## config.mk

```make
export PLATFORM = ihp-sg13g2
export DESIGN_NAME = add_serial_param
export DESIGN_NICKNAME = d
export VERILOG_FILES = /design/src/rtl/add_serial_param.sv
export SDC_FILE = /design/constraint.sdc
export NUM_CORES = 1
export LEC_CHECK = 0
export ABC_AREA = 1
export BUFFER_PORTS_ARGS = -buffer_cell sg13g2_buf_2
export CAP_MARGIN = 20
export CORE_MARGIN = 35
export CORE_UTILIZATION = 50
export CTS_BUF_LIST = sg13g2_buf_8
export CTS_CLUSTER_SIZE = 4
export DETAILED_ROUTE_END_ITERATION = 8
export GPL_ROUTABILITY_DRIVEN = 0
export GPL_TIMING_DRIVEN = 0
export PLACE_DENSITY = 0.74
export SYNTH_ARGS = -nofsm -noshare
export SYNTH_HDL_FRONTEND = slang
export SYNTH_SLANG_ARGS = --single-unit
```

## constraint.sdc

```tcl
create_clock -name clk -period 1 [get_ports clk]
set_input_delay 0.15 -clock clk [delete_from_list [all_inputs] [get_ports clk]]
set_output_delay 0.15 -clock clk [all_outputs]
set_load 0.01 [all_outputs]
```

## src/rtl/add_serial_param.sv

```systemverilog
// Digit-serial add/subtract core: LSB digit first, result enters from the MSB end.
// Optional saturation on overflow when ADD_SERIAL_SAT_EN is defined.
module add_serial_param #(
  parameter int WIDTH = 8,
  parameter int DIGIT = 1
) (
  input  logic             clk,
  input  logic             rst,
  input  logic             start,
  input  logic             sub,
  input  logic [WIDTH-1:0] a,
  input  logic [WIDTH-1:0] b,
  output logic [WIDTH-1:0] out,
  output logic             cout,
  output logic             ovf,
  output logic             busy,
  output logic             done
);

  localparam int NDIG = WIDTH / DIGIT;
  localparam int CW   = (NDIG > 1) ? $clog2(NDIG) : 1;

  typedef enum logic [1:0] {
    ST_IDLE = 2'd0,
    ST_ADD  = 2'd1,
    ST_DONE = 2'd2
  } state_t;

  state_t           state_q, state_d;
  logic [WIDTH-1:0] a_q, a_d;
  logic [WIDTH-1:0] b_q, b_d;
  logic [WIDTH-1:0] out_q, out_d;
  logic             carry_q, carry_d;
  logic             cout_q, cout_d;
  logic             ovf_q, ovf_d;
  logic [CW-1:0]    count_q, count_d;

  logic [DIGIT:0]         dig_sum;
  logic [WIDTH+DIGIT-1:0] out_shift;
  logic                   ovf_now;

  always_comb begin
    state_d = state_q;
    a_d     = a_q;
    b_d     = b_q;
    out_d   = out_q;
    carry_d = carry_q;
    cout_d  = cout_q;
    ovf_d   = ovf_q;
    count_d = count_q;

    dig_sum   = {1'b0, a_q[DIGIT-1:0]} + {1'b0, b_q[DIGIT-1:0]} + {{DIGIT{1'b0}}, carry_q};
    out_shift = {dig_sum[DIGIT-1:0], out_q};
    // Sign bits of A and B_eff sit in the top bit of the last digit.
    ovf_now   = (a_q[DIGIT-1] == b_q[DIGIT-1]) && (dig_sum[DIGIT-1] != a_q[DIGIT-1]);

    case (state_q)
      ST_IDLE: begin
        if (start) begin
          a_d     = a;
          b_d     = b ^ {WIDTH{sub}};
          carry_d = sub;
          count_d = '0;
          out_d   = '0;
          cout_d  = 1'b0;
          ovf_d   = 1'b0;
          state_d = ST_ADD;
        end
      end
      ST_ADD: begin
        out_d   = out_shift[WIDTH+DIGIT-1:DIGIT];
        a_d     = a_q >> DIGIT;
        b_d     = b_q >> DIGIT;
        carry_d = dig_sum[DIGIT];
        count_d = count_q + CW'(1);
        if (count_q == CW'(NDIG - 1)) begin
          cout_d  = dig_sum[DIGIT];
          ovf_d   = ovf_now;
          state_d = ST_DONE;
`ifdef ADD_SERIAL_SAT_EN
          if (ovf_now) begin
            out_d = a_q[DIGIT-1] ? {1'b1, {(WIDTH-1){1'b0}}} : {1'b0, {(WIDTH-1){1'b1}}};
          end
`endif
        end
      end
      ST_DONE: begin
        state_d = ST_IDLE;
      end
      default: begin
        state_d = ST_IDLE;
      end
    endcase
  end

  always_ff @(posedge clk or posedge rst) begin
    if (rst) begin
      state_q <= ST_IDLE;
      a_q     <= '0;
      b_q     <= '0;
      out_q   <= '0;
      carry_q <= 1'b0;
      cout_q  <= 1'b0;
      ovf_q   <= 1'b0;
      count_q <= '0;
    end else begin
      state_q <= state_d;
      a_q     <= a_d;
      b_q     <= b_d;
      out_q   <= out_d;
      carry_q <= carry_d;
      cout_q  <= cout_d;
      ovf_q   <= ovf_d;
      count_q <= count_d;
    end
  end

  assign out  = out_q;
  assign cout = cout_q;
  assign ovf  = ovf_q;
  assign busy = (state_q != ST_IDLE);
  assign done = (state_q == ST_DONE);

endmodule

```

==> results of run 1 <==
==> worst max path at each step <==
stage | start | end | slack, ns | cells past startpoint
2_1_floorplan | rst | a_q[0] | 0.09 | 1
3_3_place_gp | rst | b_q[4] | -0.16 | 2
3_5_place_dp | state_q[0] | a_q[6] | -0.53 | 9
4_1_cts | state_q[0] | out[1] | -0.04 | 10
5_1_grt | state_q[0] | cout | -0.08 | 8
6_report | state_q[0] | a_q[0] | -0.04 | 8
==> sequential cells by signal, summed over array words and instances (netlist names) <==
| name | flops |
|---|---|
| count_q | 3 |
| ovf | 1 |
| out | 8 |
| cout | 1 |
| carry_q | 1 |
| b_q | 8 |
| state_q | 2 |
| a_q | 8 |
==> worst max-delay path: stages (launching register included) <==
cell and delay, ns:
dfrbpq_2 0.19, buf_8 0.07, o21ai_1 0.11, buf_4 0.15, buf_16 0.09, buf_16 0.07
buf_16 0.07, a21oi_2 0.03, a22oi_1 0.12
==> repair_timing <==
| item | CTS | global route |
|---|---|---|
| endpoints found under the hold margin | 0 | 0 |
| pin swaps | 8 | 5 |
| setup buffers | 10 | 2 |
| resized for setup | 33 | 12 |
| endpoints found under the setup margin | 30 | 33 |
==> cell usage in the layout, fill, tap and decap left out <==
cell,instances
buf_2,33
dfrbpq_1,31
inv_1,28
o21ai_1,26
nand2_1,21
buf_1,16
a21oi_1,14
buf_8,12
buf_16,10
a21oi_2,9
xor2_1,9
a22oi_1,7
nor2_1,6
nor2_2,4
nand2_2,3
buf_4,2
nand3_1,2
inv_2,1
inv_8,1
a21o_1,1
nand3b_1,1
dfrbpq_2,1
==> final cells by class <==
type / instances / share of cell area
repair buffers: 54 / 0.182
inverters: 30 / 0.0451
multi-input cells: 103 / 0.258
clock buffers: 9 / 0.0538
plain buffers: 10 / 0.0635
flip-flops and latches: 32 / 0.398
==> routing by layer <==
| metal | vias to the layer above | global-route usage | wire length (µm) |
|---|---|---|---|
| Metal2 | 694 | 0.126 | 4330 |
| Metal4 | 0 | 0.000817 | 249 |
| Metal1 | 725 | - | - |
| Metal5 | - | 0 | 0 |
| Metal3 | 40 | 0.0592 | 2610 |
==> power groups by stage <==
stage	sequential, µW	clock [µW]	combinational (µW)
6_report	2830	1010	2530
5_1_grt	2870	1070	2710
4_1_cts	2810	1020	2420
3_5_place_dp	2820	0	1810
3_3_place_gp	2790	0	1650
2_1_floorplan	2800	0	1200
==> cells by family (layout without fill, tap and decap cells) <==
group           count (synthesis)  in the layout
buf+inv                        40            103
compound gates                 57             57
xor+xnor                        9              9
flops                          32             32
simple gates                   37             37
==> cell usage after synthesis (all sizes together) <==
| master | count |
|---|---|
| buf | 10 |
| nand3 | 2 |
| a22oi | 7 |
| a21oi | 23 |
| xor2 | 9 |
| o21ai | 26 |
| dfrbpq | 32 |
| nor2 | 10 |
| a21o | 1 |
| nand3b | 1 |
| inv | 30 |
| nand2 | 24 |
==> through the flow <==
stage,utilization,hold WS (ns),std cells
detailed placement,0.603,0.281,219
global placement,0.584,0.277,205
CTS,0.720,0.149,238
global route,0.724,0.155,238
floorplan,-,0.249,175
finish,0.724,0.161,238
==> impl_metrics.tcl, run 1 <==
set metrics [dict create \
    outcome "finished with violations" \
    violations "setup timing" \
    first_global_vias 1422 \
    worstHoldPathCells 3 \
    gr-usage-all-layers 0.0447 \
    fmax_mhz 959 \
    taps 0 \
    synth_area_um2 2910 \
    peakVddDrop_mv 13.6 \
    cts_tree "done" \
    yosysTopAreaCellShare 0.539 \
    arrival_ns 1.06 \
    fp.dieW_um 146 \
    period_share 1.04 \
    min_to "a_q[7]" \
    setup_viol 10 \
    layout-drive-gt1-share 0.319 \
    ys.warnings.count 1 \
    register_area_um2 1570 \
    fill_cells 241 \
    timing.rr.end "a_q[0]" \
    start_util 0.534 \
    synthXorXnorAreaFrac 0.0449 \
    hold_viol_final 0 \
    root_buffer "buf_8" \
    hold_class "primary input to flop" \
    num_vias 1459 \
    row_count 19 \
    fin_crit_ns 1.04 \
    die_h_um 146 \
    antenna_found_initial 0 \
    ctsHoldBuffers 0 \
    r2r_cells 8 \
    ios 32 \
    synth_compound_area_frac 0.185 \
    wl_per_cell_um 30.2 \
    slew_headroom 0.895 \
    max_cap_violations 0 \
    cts_htree_levels 3 \
    synth_mux_area_frac 0 \
    r2r_start "state_q[0]" \
    synthDistinctLibCells 21 \
    drc 0 \
    clk_pin_slew_ns 0.03 \
    multi_input_area_um2 1020 \
    grt_max_degree 9 \
    syn-num-nets 195 \
    insertion_delay_ns 0.17 \
    synth_simple_gate_area_frac 0.102 \
    placed_area_um2 3280 \
    drv_fanout 0 \
    core_area_um2 5450 \
    port_buffers 30 \
    nNetsFinal 260 \
    p_int_uw 4530 \
    power.total_uw 6380 \
    finalClockSkew_ns 0.00413 \
    syn_area_per_cell_um2 16.6 \
    worstSetupEndpointType "flop" \
    synth_area_leader_cell "dfrbpq_1" \
    power_leakage_uw 0.132 \
    grt_pass1_wl_um 10500 \
    criticalPathCategory "flop to flop" \
    cts_buffers 9 \
    setup_tns_ns -0.148 \
    place_ws_ns -0.535 \
    drt_wl_total_um 7190 \
    cts_buffer_depth 2 \
    switchingPower_uw 1850 \
    slew_viol_final 0 \
    power_frac_seq 0.444 \
    area_growth_pct 35.5 \
    grt_setup_unrepaired "true" \
    dieArea_um2 21400 \
    path_max_fanout 8 \
    ys_seq_area_frac 0.539 \
    switching_share 0.290 \
    postRouteAntennaNets 0 \
    synth_comb_area_leader "compound AO/OA/AOI/OAI gates" \
    place_hpwl_um 4830 \
    powerDensity_nw_per_um2 1620 \
    worst_hold_startpoint "a[7]" \
    worst_pin_slew_ns 0.263 \
    numClockSinks 32 \
    synthTopCellsByArea "dfrbpq_1 54%, o21ai_1 8.1%, a21oi_1 6.9%" \
    synth_seq_cells 32 \
    comb_power_share 0.397 \
    rrSetupSlack_ns -0.04 \
    grt-ovfl-total 0 \
    viasPerCell 6.13 \
    required_ns 1.02 \
    finalInstanceArea_um2 3940 \
    pwr-share-clk 0.159 \
    drt-initial-drc-count 103 \
    start_kind "flop" \
    syn_inst 175 \
    setup_ws_ns -0.0424 \
    dr.pass1.iters 4 \
    diodes 0 \
]
(Power assumes the default switching activity.)
==> run 2, diff against run 1 <==
--- a/config.mk
+++ b/config.mk
@@ -9,13 +9,13 @@
 export BUFFER_PORTS_ARGS = -buffer_cell sg13g2_buf_2
 export CAP_MARGIN = 20
 export CORE_MARGIN = 35
-export CORE_UTILIZATION = 50
+export CORE_UTILIZATION = 45
 export CTS_BUF_LIST = sg13g2_buf_8
 export CTS_CLUSTER_SIZE = 4
 export DETAILED_ROUTE_END_ITERATION = 8
 export GPL_ROUTABILITY_DRIVEN = 0
 export GPL_TIMING_DRIVEN = 0
-export PLACE_DENSITY = 0.74
+export PLACE_DENSITY = 0.68
 export SYNTH_ARGS = -nofsm -noshare
 export SYNTH_HDL_FRONTEND = slang
 export SYNTH_SLANG_ARGS = --single-unit
==> run 2 against run 1 <==
Effect of this change: the flow now finishes without violations; count of clock-buffer cells in the layout stayed put; final cell count is 1.3% lower; hold slack worse by 0.0077 ns; cell area is 5.0% lower; critical path depth is 1 higher; non-clock buffer count is 3 lower; wire length is 14% lower; combinational power is 15% lower; via count is 8.9% lower; first-iteration DRC count is 30% lower; register-to-register slack better by 0.06 ns; largest cell class unchanged; largest power group unchanged; highest routed layer is now Metal5.
==> impl_metrics.tcl, run 2 (synthesized netlist as in run 1, its figures left out) <==
set metrics [dict create \
    worstSetupEndpointType "flop" \
    postRouteAntennaNets 0 \
    finalClockSkew_ns 0.00346 \
    finalInstanceArea_um2 3750 \
    numClockSinks 32 \
    fin_crit_ns 0.979 \
    row_count 20 \
    drc 0 \
    fill_cells 321 \
    criticalPathCategory "flop to flop" \
    diodes 0 \
    power.total_uw 5980 \
    arrival_ns 1.02 \
    min_to "a_q[7]" \
    dp.cells 219 \
    powerDensity_nw_per_um2 1590 \
    drt_wl_total_um 6190 \
    place_hpwl_um 4640 \
    r2r_start "state_q[0]" \
    register_area_um2 1570 \
    ios 32 \
    grt-ovfl-total 0 \
    cts_htree_levels 3 \
    nNetsFinal 257 \
    cts_buffer_depth 2 \
    setup_viol 0 \
    postLayoutCoreUtil 0.619 \
    timing.rr.end "out[1]" \
    slew_viol_final 0 \
    grt_max_degree 9 \
    port_buffers 30 \
    start_util 0.480 \
    layout-drive-gt1-share 0.289 \
    core_area_um2 6060 \
    instances_no_fill 235 \
    start_kind "flop" \
    dr.pass1.iters 4 \
    antenna_found_initial 0 \
    worstHoldPathCells 3 \
    worst_pin_slew_ns 0.237 \
    path_max_fanout 8 \
    drv_fanout 0 \
    final_cell_mix "34 x buf_2, 31 x dfrbpq_1, 28 x inv_1" \
    clk_pin_slew_ns 0.03 \
    hold_viol_final 0 \
    drt-initial-drc-count 72 \
    max_cap_violations 0 \
    area_growth_pct 28.8 \
    required_ns 1.04 \
    num_vias 1329 \
    dieArea_um2 22600 \
    gr-usage-all-layers 0.0378 \
    grt_setup_unrepaired "true" \
    cts_buffers 9 \
    die_h_um 150 \
    root_buffer "buf_8" \
    fmax_mhz 1020 \
    taps 0 \
    cts_tree "done" \
    placed_area_um2 3280 \
    hold_class "primary input to flop" \
    viasPerCell 5.66 \
    slew_headroom 0.905 \
    worst_hold_startpoint "a[7]" \
    period_share 0.979 \
    peakVddDrop_mv 9.63 \
    wl_per_cell_um 26.3 \
    outcome "complete, no violations" \
    setup_ws_ns 0.0211 \
    place_ws_ns -0.556 \
    power_leakage_uw 0.174 \
    fp.dieW_um 150 \
    grt_pass1_wl_um 9150 \
    layout_commonest_cell "buf_2" \
    first_global_vias 1393 \
    rrSetupSlack_ns 0.02 \
    multi_input_area_um2 983 \
    insertion_delay_ns 0.17 \
    r2r_cells 9 \
]
run 2: how the worst max path moves through the flow:
stage                          start  cells past startpoint  slack (ns)     end
after floorplan                  rst                      1        0.09  a_q[0]
after global placement           rst                      2       -0.17  b_q[3]
after detailed placement  state_q[0]                      9       -0.56  a_q[0]
after CTS                 state_q[0]                     10       -0.03  out[2]
after global routing      state_q[0]                      9       -0.02  out[1]
final                     state_q[0]                      9        0.02  out[1]
run 2: what timing repair did:
action | CTS | global route
gates resized for setup | 25 | 9
endpoints found under the setup margin | 30 | 31
setup buffers | 7 | 2
pin swaps | 5 | 3
hold buffers | 0 | 0
run 2: layout make-up:
class / count / area share
flip-flops and latches: 32 / 0.419
plain buffers: 9 / 0.0489
multi-input cells: 103 / 0.262
repair buffers: 52 / 0.168
clock buffers: 9 / 0.0566
inverters: 30 / 0.0455
run 2: per-layer routing:
metal | track usage | vias to the layer above | wire (µm)
Metal1 | - | 712 | -
Metal2 | 0.101 | 592 | 3650
Metal3 | 0.0554 | 22 | 2410
Metal4 | 0 | 3 | 100
Metal5 | 0 | - | 26
run 2: power by group:
part           switching, µW  total [µW]  internal [µW]
sequential               207        2800           2590
combinational           1090        2160           1070
clock                    357        1020            658
run 2: per-stage QoR:
stage	setup TNS [ns]	hold slack (ns)
global route	-0.0885	0.156
CTS	-0.212	0.142
global placement	-5.19	0.276
detailed placement	-8.81	0.285
finish	0	0.153
floorplan	0	0.249
run 2: critical path, cell delays in order (launching register included):
cell	delay, ns
dfrbpq_2	0.19
buf_8	0.08
o21ai_1	0.10
buf_4	0.13
buf_16	0.08
buf_16	0.07
buf_16	0.07
buf_16	0.07
nand2_2	0.04
o21ai_1	0.03
==> run 3, diff against run 2 <==
--- a/config.mk
+++ b/config.mk
@@ -8,6 +8,8 @@
 export ABC_AREA = 1
 export BUFFER_PORTS_ARGS = -buffer_cell sg13g2_buf_2
 export CAP_MARGIN = 20
+export CELL_PAD_IN_SITES_DETAIL_PLACEMENT = 1
+export CELL_PAD_IN_SITES_GLOBAL_PLACEMENT = 1
 export CORE_MARGIN = 35
 export CORE_UTILIZATION = 45
 export CTS_BUF_LIST = sg13g2_buf_8
@@ -15,7 +17,7 @@
 export DETAILED_ROUTE_END_ITERATION = 8
 export GPL_ROUTABILITY_DRIVEN = 0
 export GPL_TIMING_DRIVEN = 0
-export PLACE_DENSITY = 0.68
+export PLACE_DENSITY_LB_ADDON = 0.1
 export SYNTH_ARGS = -nofsm -noshare
 export SYNTH_HDL_FRONTEND = slang
 export SYNTH_SLANG_ARGS = --single-unit
==> run 3 against run 2 <==
Effect of this change: hold slack improved by 0.014 ns; setup slack lost 0.0031 ns; critical path depth shrank 1; sequential share of layout area fell by 0.70 points; clock power barely moved; largest cell class unchanged; wire length is 9.2% higher; fmax fell by 0.32%; sequential power about the same; via count increased by 3.3%; sequential cell count unchanged; count of clock-buffer cells in the layout did not move; critical endpoint is now b_q[4]; global-route usage rose by 0.47 points.
==> impl_metrics.tcl, run 3 (synthesized netlist as in run 1, its figures left out) <==
set metrics [dict create \
    outcome "complete, no violations" \
    fill_cells 395 \
    viasPerCell 5.79 \
    numClockSinks 32 \
    start_util 0.480 \
    setup_viol 0 \
    wl_metal4_um 72 \
    powerDensity_nw_per_um2 1600 \
    final_cell_mix "36 x buf_2, 31 x dfrbpq_1, 28 x inv_1" \
    cp_common_cell "o21ai_1" \
    critPathLaunch "state_q[0]" \
    switchingPower_uw 1740 \
    criticalPathCategory "flop to flop" \
    cts_tree "done" \
    wl_metal3_um 2580 \
    nNetsFinal 259 \
    pwr-share-clk 0.165 \
    antenna_found_initial 0 \
    wl_per_cell_um 28.5 \
    drc 0 \
    slowest_delay_ns 0.19 \
    worst_pin_slew_ns 0.256 \
    register_area_um2 1570 \
    critPathBufInv 4 \
    diodes 0 \
    worstSetupEndpointType "flop" \
    dieArea_um2 22600 \
    arrival_ns 1.03 \
    cts_buffer_depth 2 \
    finalClockSkew_ns 0.00242 \
    multi_input_area_um2 1000 \
    place_hpwl_um 5200 \
    port_buffers 30 \
    comb_power_share 0.374 \
    instances_no_fill 237 \
    path_max_fanout 8 \
    gr-usage-all-layers 0.0425 \
    row_count 20 \
    max_cap_violations 0 \
    cts_buffers 9 \
    root_buffer "buf_8" \
    cp.depth 8 \
    slew_viol_final 0 \
    hold_viol_final 0 \
    first_global_vias 1495 \
    clk_pin_slew_ns 0.02 \
    layout-drive-gt1-share 0.308 \
    r2r_start "state_q[0]" \
    ios 32 \
    p_int_uw 4380 \
    crit_chain "buf_8 -> o21ai_1 -> buf_4 -> buf_16 -> buf_16 -> a21oi_2 -> o21ai_1 -> o21ai_1" \
    taps 0 \
    num_vias 1373 \
    power_frac_seq 0.461 \
    grt_max_degree 9 \
    insertion_delay_ns 0.17 \
    cp_slowest_cell "dfrbpq_2" \
    peakVddDrop_mv 9.11 \
    drt-initial-drc-count 76 \
    fp.dieW_um 150 \
    placed_area_um2 3280 \
    die_h_um 150 \
    dp.cells 219 \
    layout_commonest_cell "buf_2" \
    postRouteAntennaNets 0 \
    core_area_um2 6060 \
    worstSetupEndpoint "b_q[4]" \
    power_leakage_uw 0.147 \
    drt_wl_total_um 6760 \
    fin_crit_ns 0.982 \
    top_layer "Metal4" \
    period_share 0.982 \
    area_growth_pct 31.0 \
    setup_tns_ns 0 \
    cp_top_family "buffers and inverters" \
    grt-ovfl-total 0 \
    grt_pass1_wl_um 10400 \
    start_kind "flop" \
    grt_setup_unrepaired "true" \
    required_ns 1.04 \
    cts_htree_levels 3 \
    drt-metal2-wl_um 4110 \
    fmax_mhz 1020 \
    finalInstanceArea_um2 3810 \
    rrSetupSlack_ns 0.02 \
    switching_share 0.284 \
    hold_class "primary input to flop" \
    r2r_cells 8 \
    dr.pass1.iters 4 \
    drv_fanout 0 \
    timing.rr.end "b_q[4]" \
    slew_headroom 0.898 \
]
[run 3: cell types whose count changed in the layout (fill, tap and decap cells not counted), sizes merged]
cell,before,now
buf,70,72
[run 3: per-stage QoR]
| stage | total power [µW] | worst slack, ns | hold slack (ns) | utilization |
|---|---|---|---|---|
| 6_report | 6120 | 0.0180 | 0.167 | 0.629 |
| 3_5_place_dp | 4640 | -0.308 | 0.288 | 0.542 |
| 3_3_place_gp | 4450 | -0.177 | 0.276 | 0.525 |
| 4_1_cts | 6060 | -0.0128 | 0.146 | 0.623 |
| 2_1_floorplan | 4000 | 0.0881 | 0.249 | - |
| 5_1_grt | 6440 | -0.0594 | 0.163 | 0.629 |
[run 3: power groups by stage]
stage               clock, µW  sequential (µW)  combinational [µW]
floorplan                   0             2800                1200
finish                   1010             2820                2290
CTS                      1020             2810                2230
global route             1070             2860                2510
detailed placement          0             2820                1820
global placement            0             2790                1650
[run 3: metal layers]
metal	vias up	global-route usage
Metal1	715	-
Metal5	-	0
Metal2	640	0.115
Metal3	18	0.0611
Metal4	0	0
[run 3: tightest hold or removal path, stage by stage]
cell and delay, ns:
buf_2 0.06, nand2_1 0.04, o21ai_1 0.05
[run 3: area by class of cell]
| class | instances | share of cell area |
|---|---|---|
| Buffer | 10 | 0.0604 |
| Clock buffer | 9 | 0.0557 |
| Inverter | 30 | 0.0466 |
| Multi-Input combinational cell | 103 | 0.262 |
| Timing Repair Buffer | 53 | 0.163 |
| Sequential cell | 32 | 0.412 |
[run 3: worst min-delay path by stage]
stage                start      to  slack, ns  cells past startpoint
global placement    out[0]  out[0]       0.28                      2
finish                a[7]  a_q[7]       0.17                      3
detailed placement  a_q[2]  a_q[1]       0.29                      2
global route          a[7]  a_q[7]       0.16                      3
CTS                   a[7]  a_q[7]       0.15                      3
floorplan             a[7]  a_q[7]       0.25                      2
[run 3: timing repair]
action	4_1_cts	5_1_grt
pin swaps	3	8
gates resized for setup	28	10
setup buffers	7	3
endpoints found under the hold margin	0	0
setup endpoints to repair	31	30
hold buffers	0	0
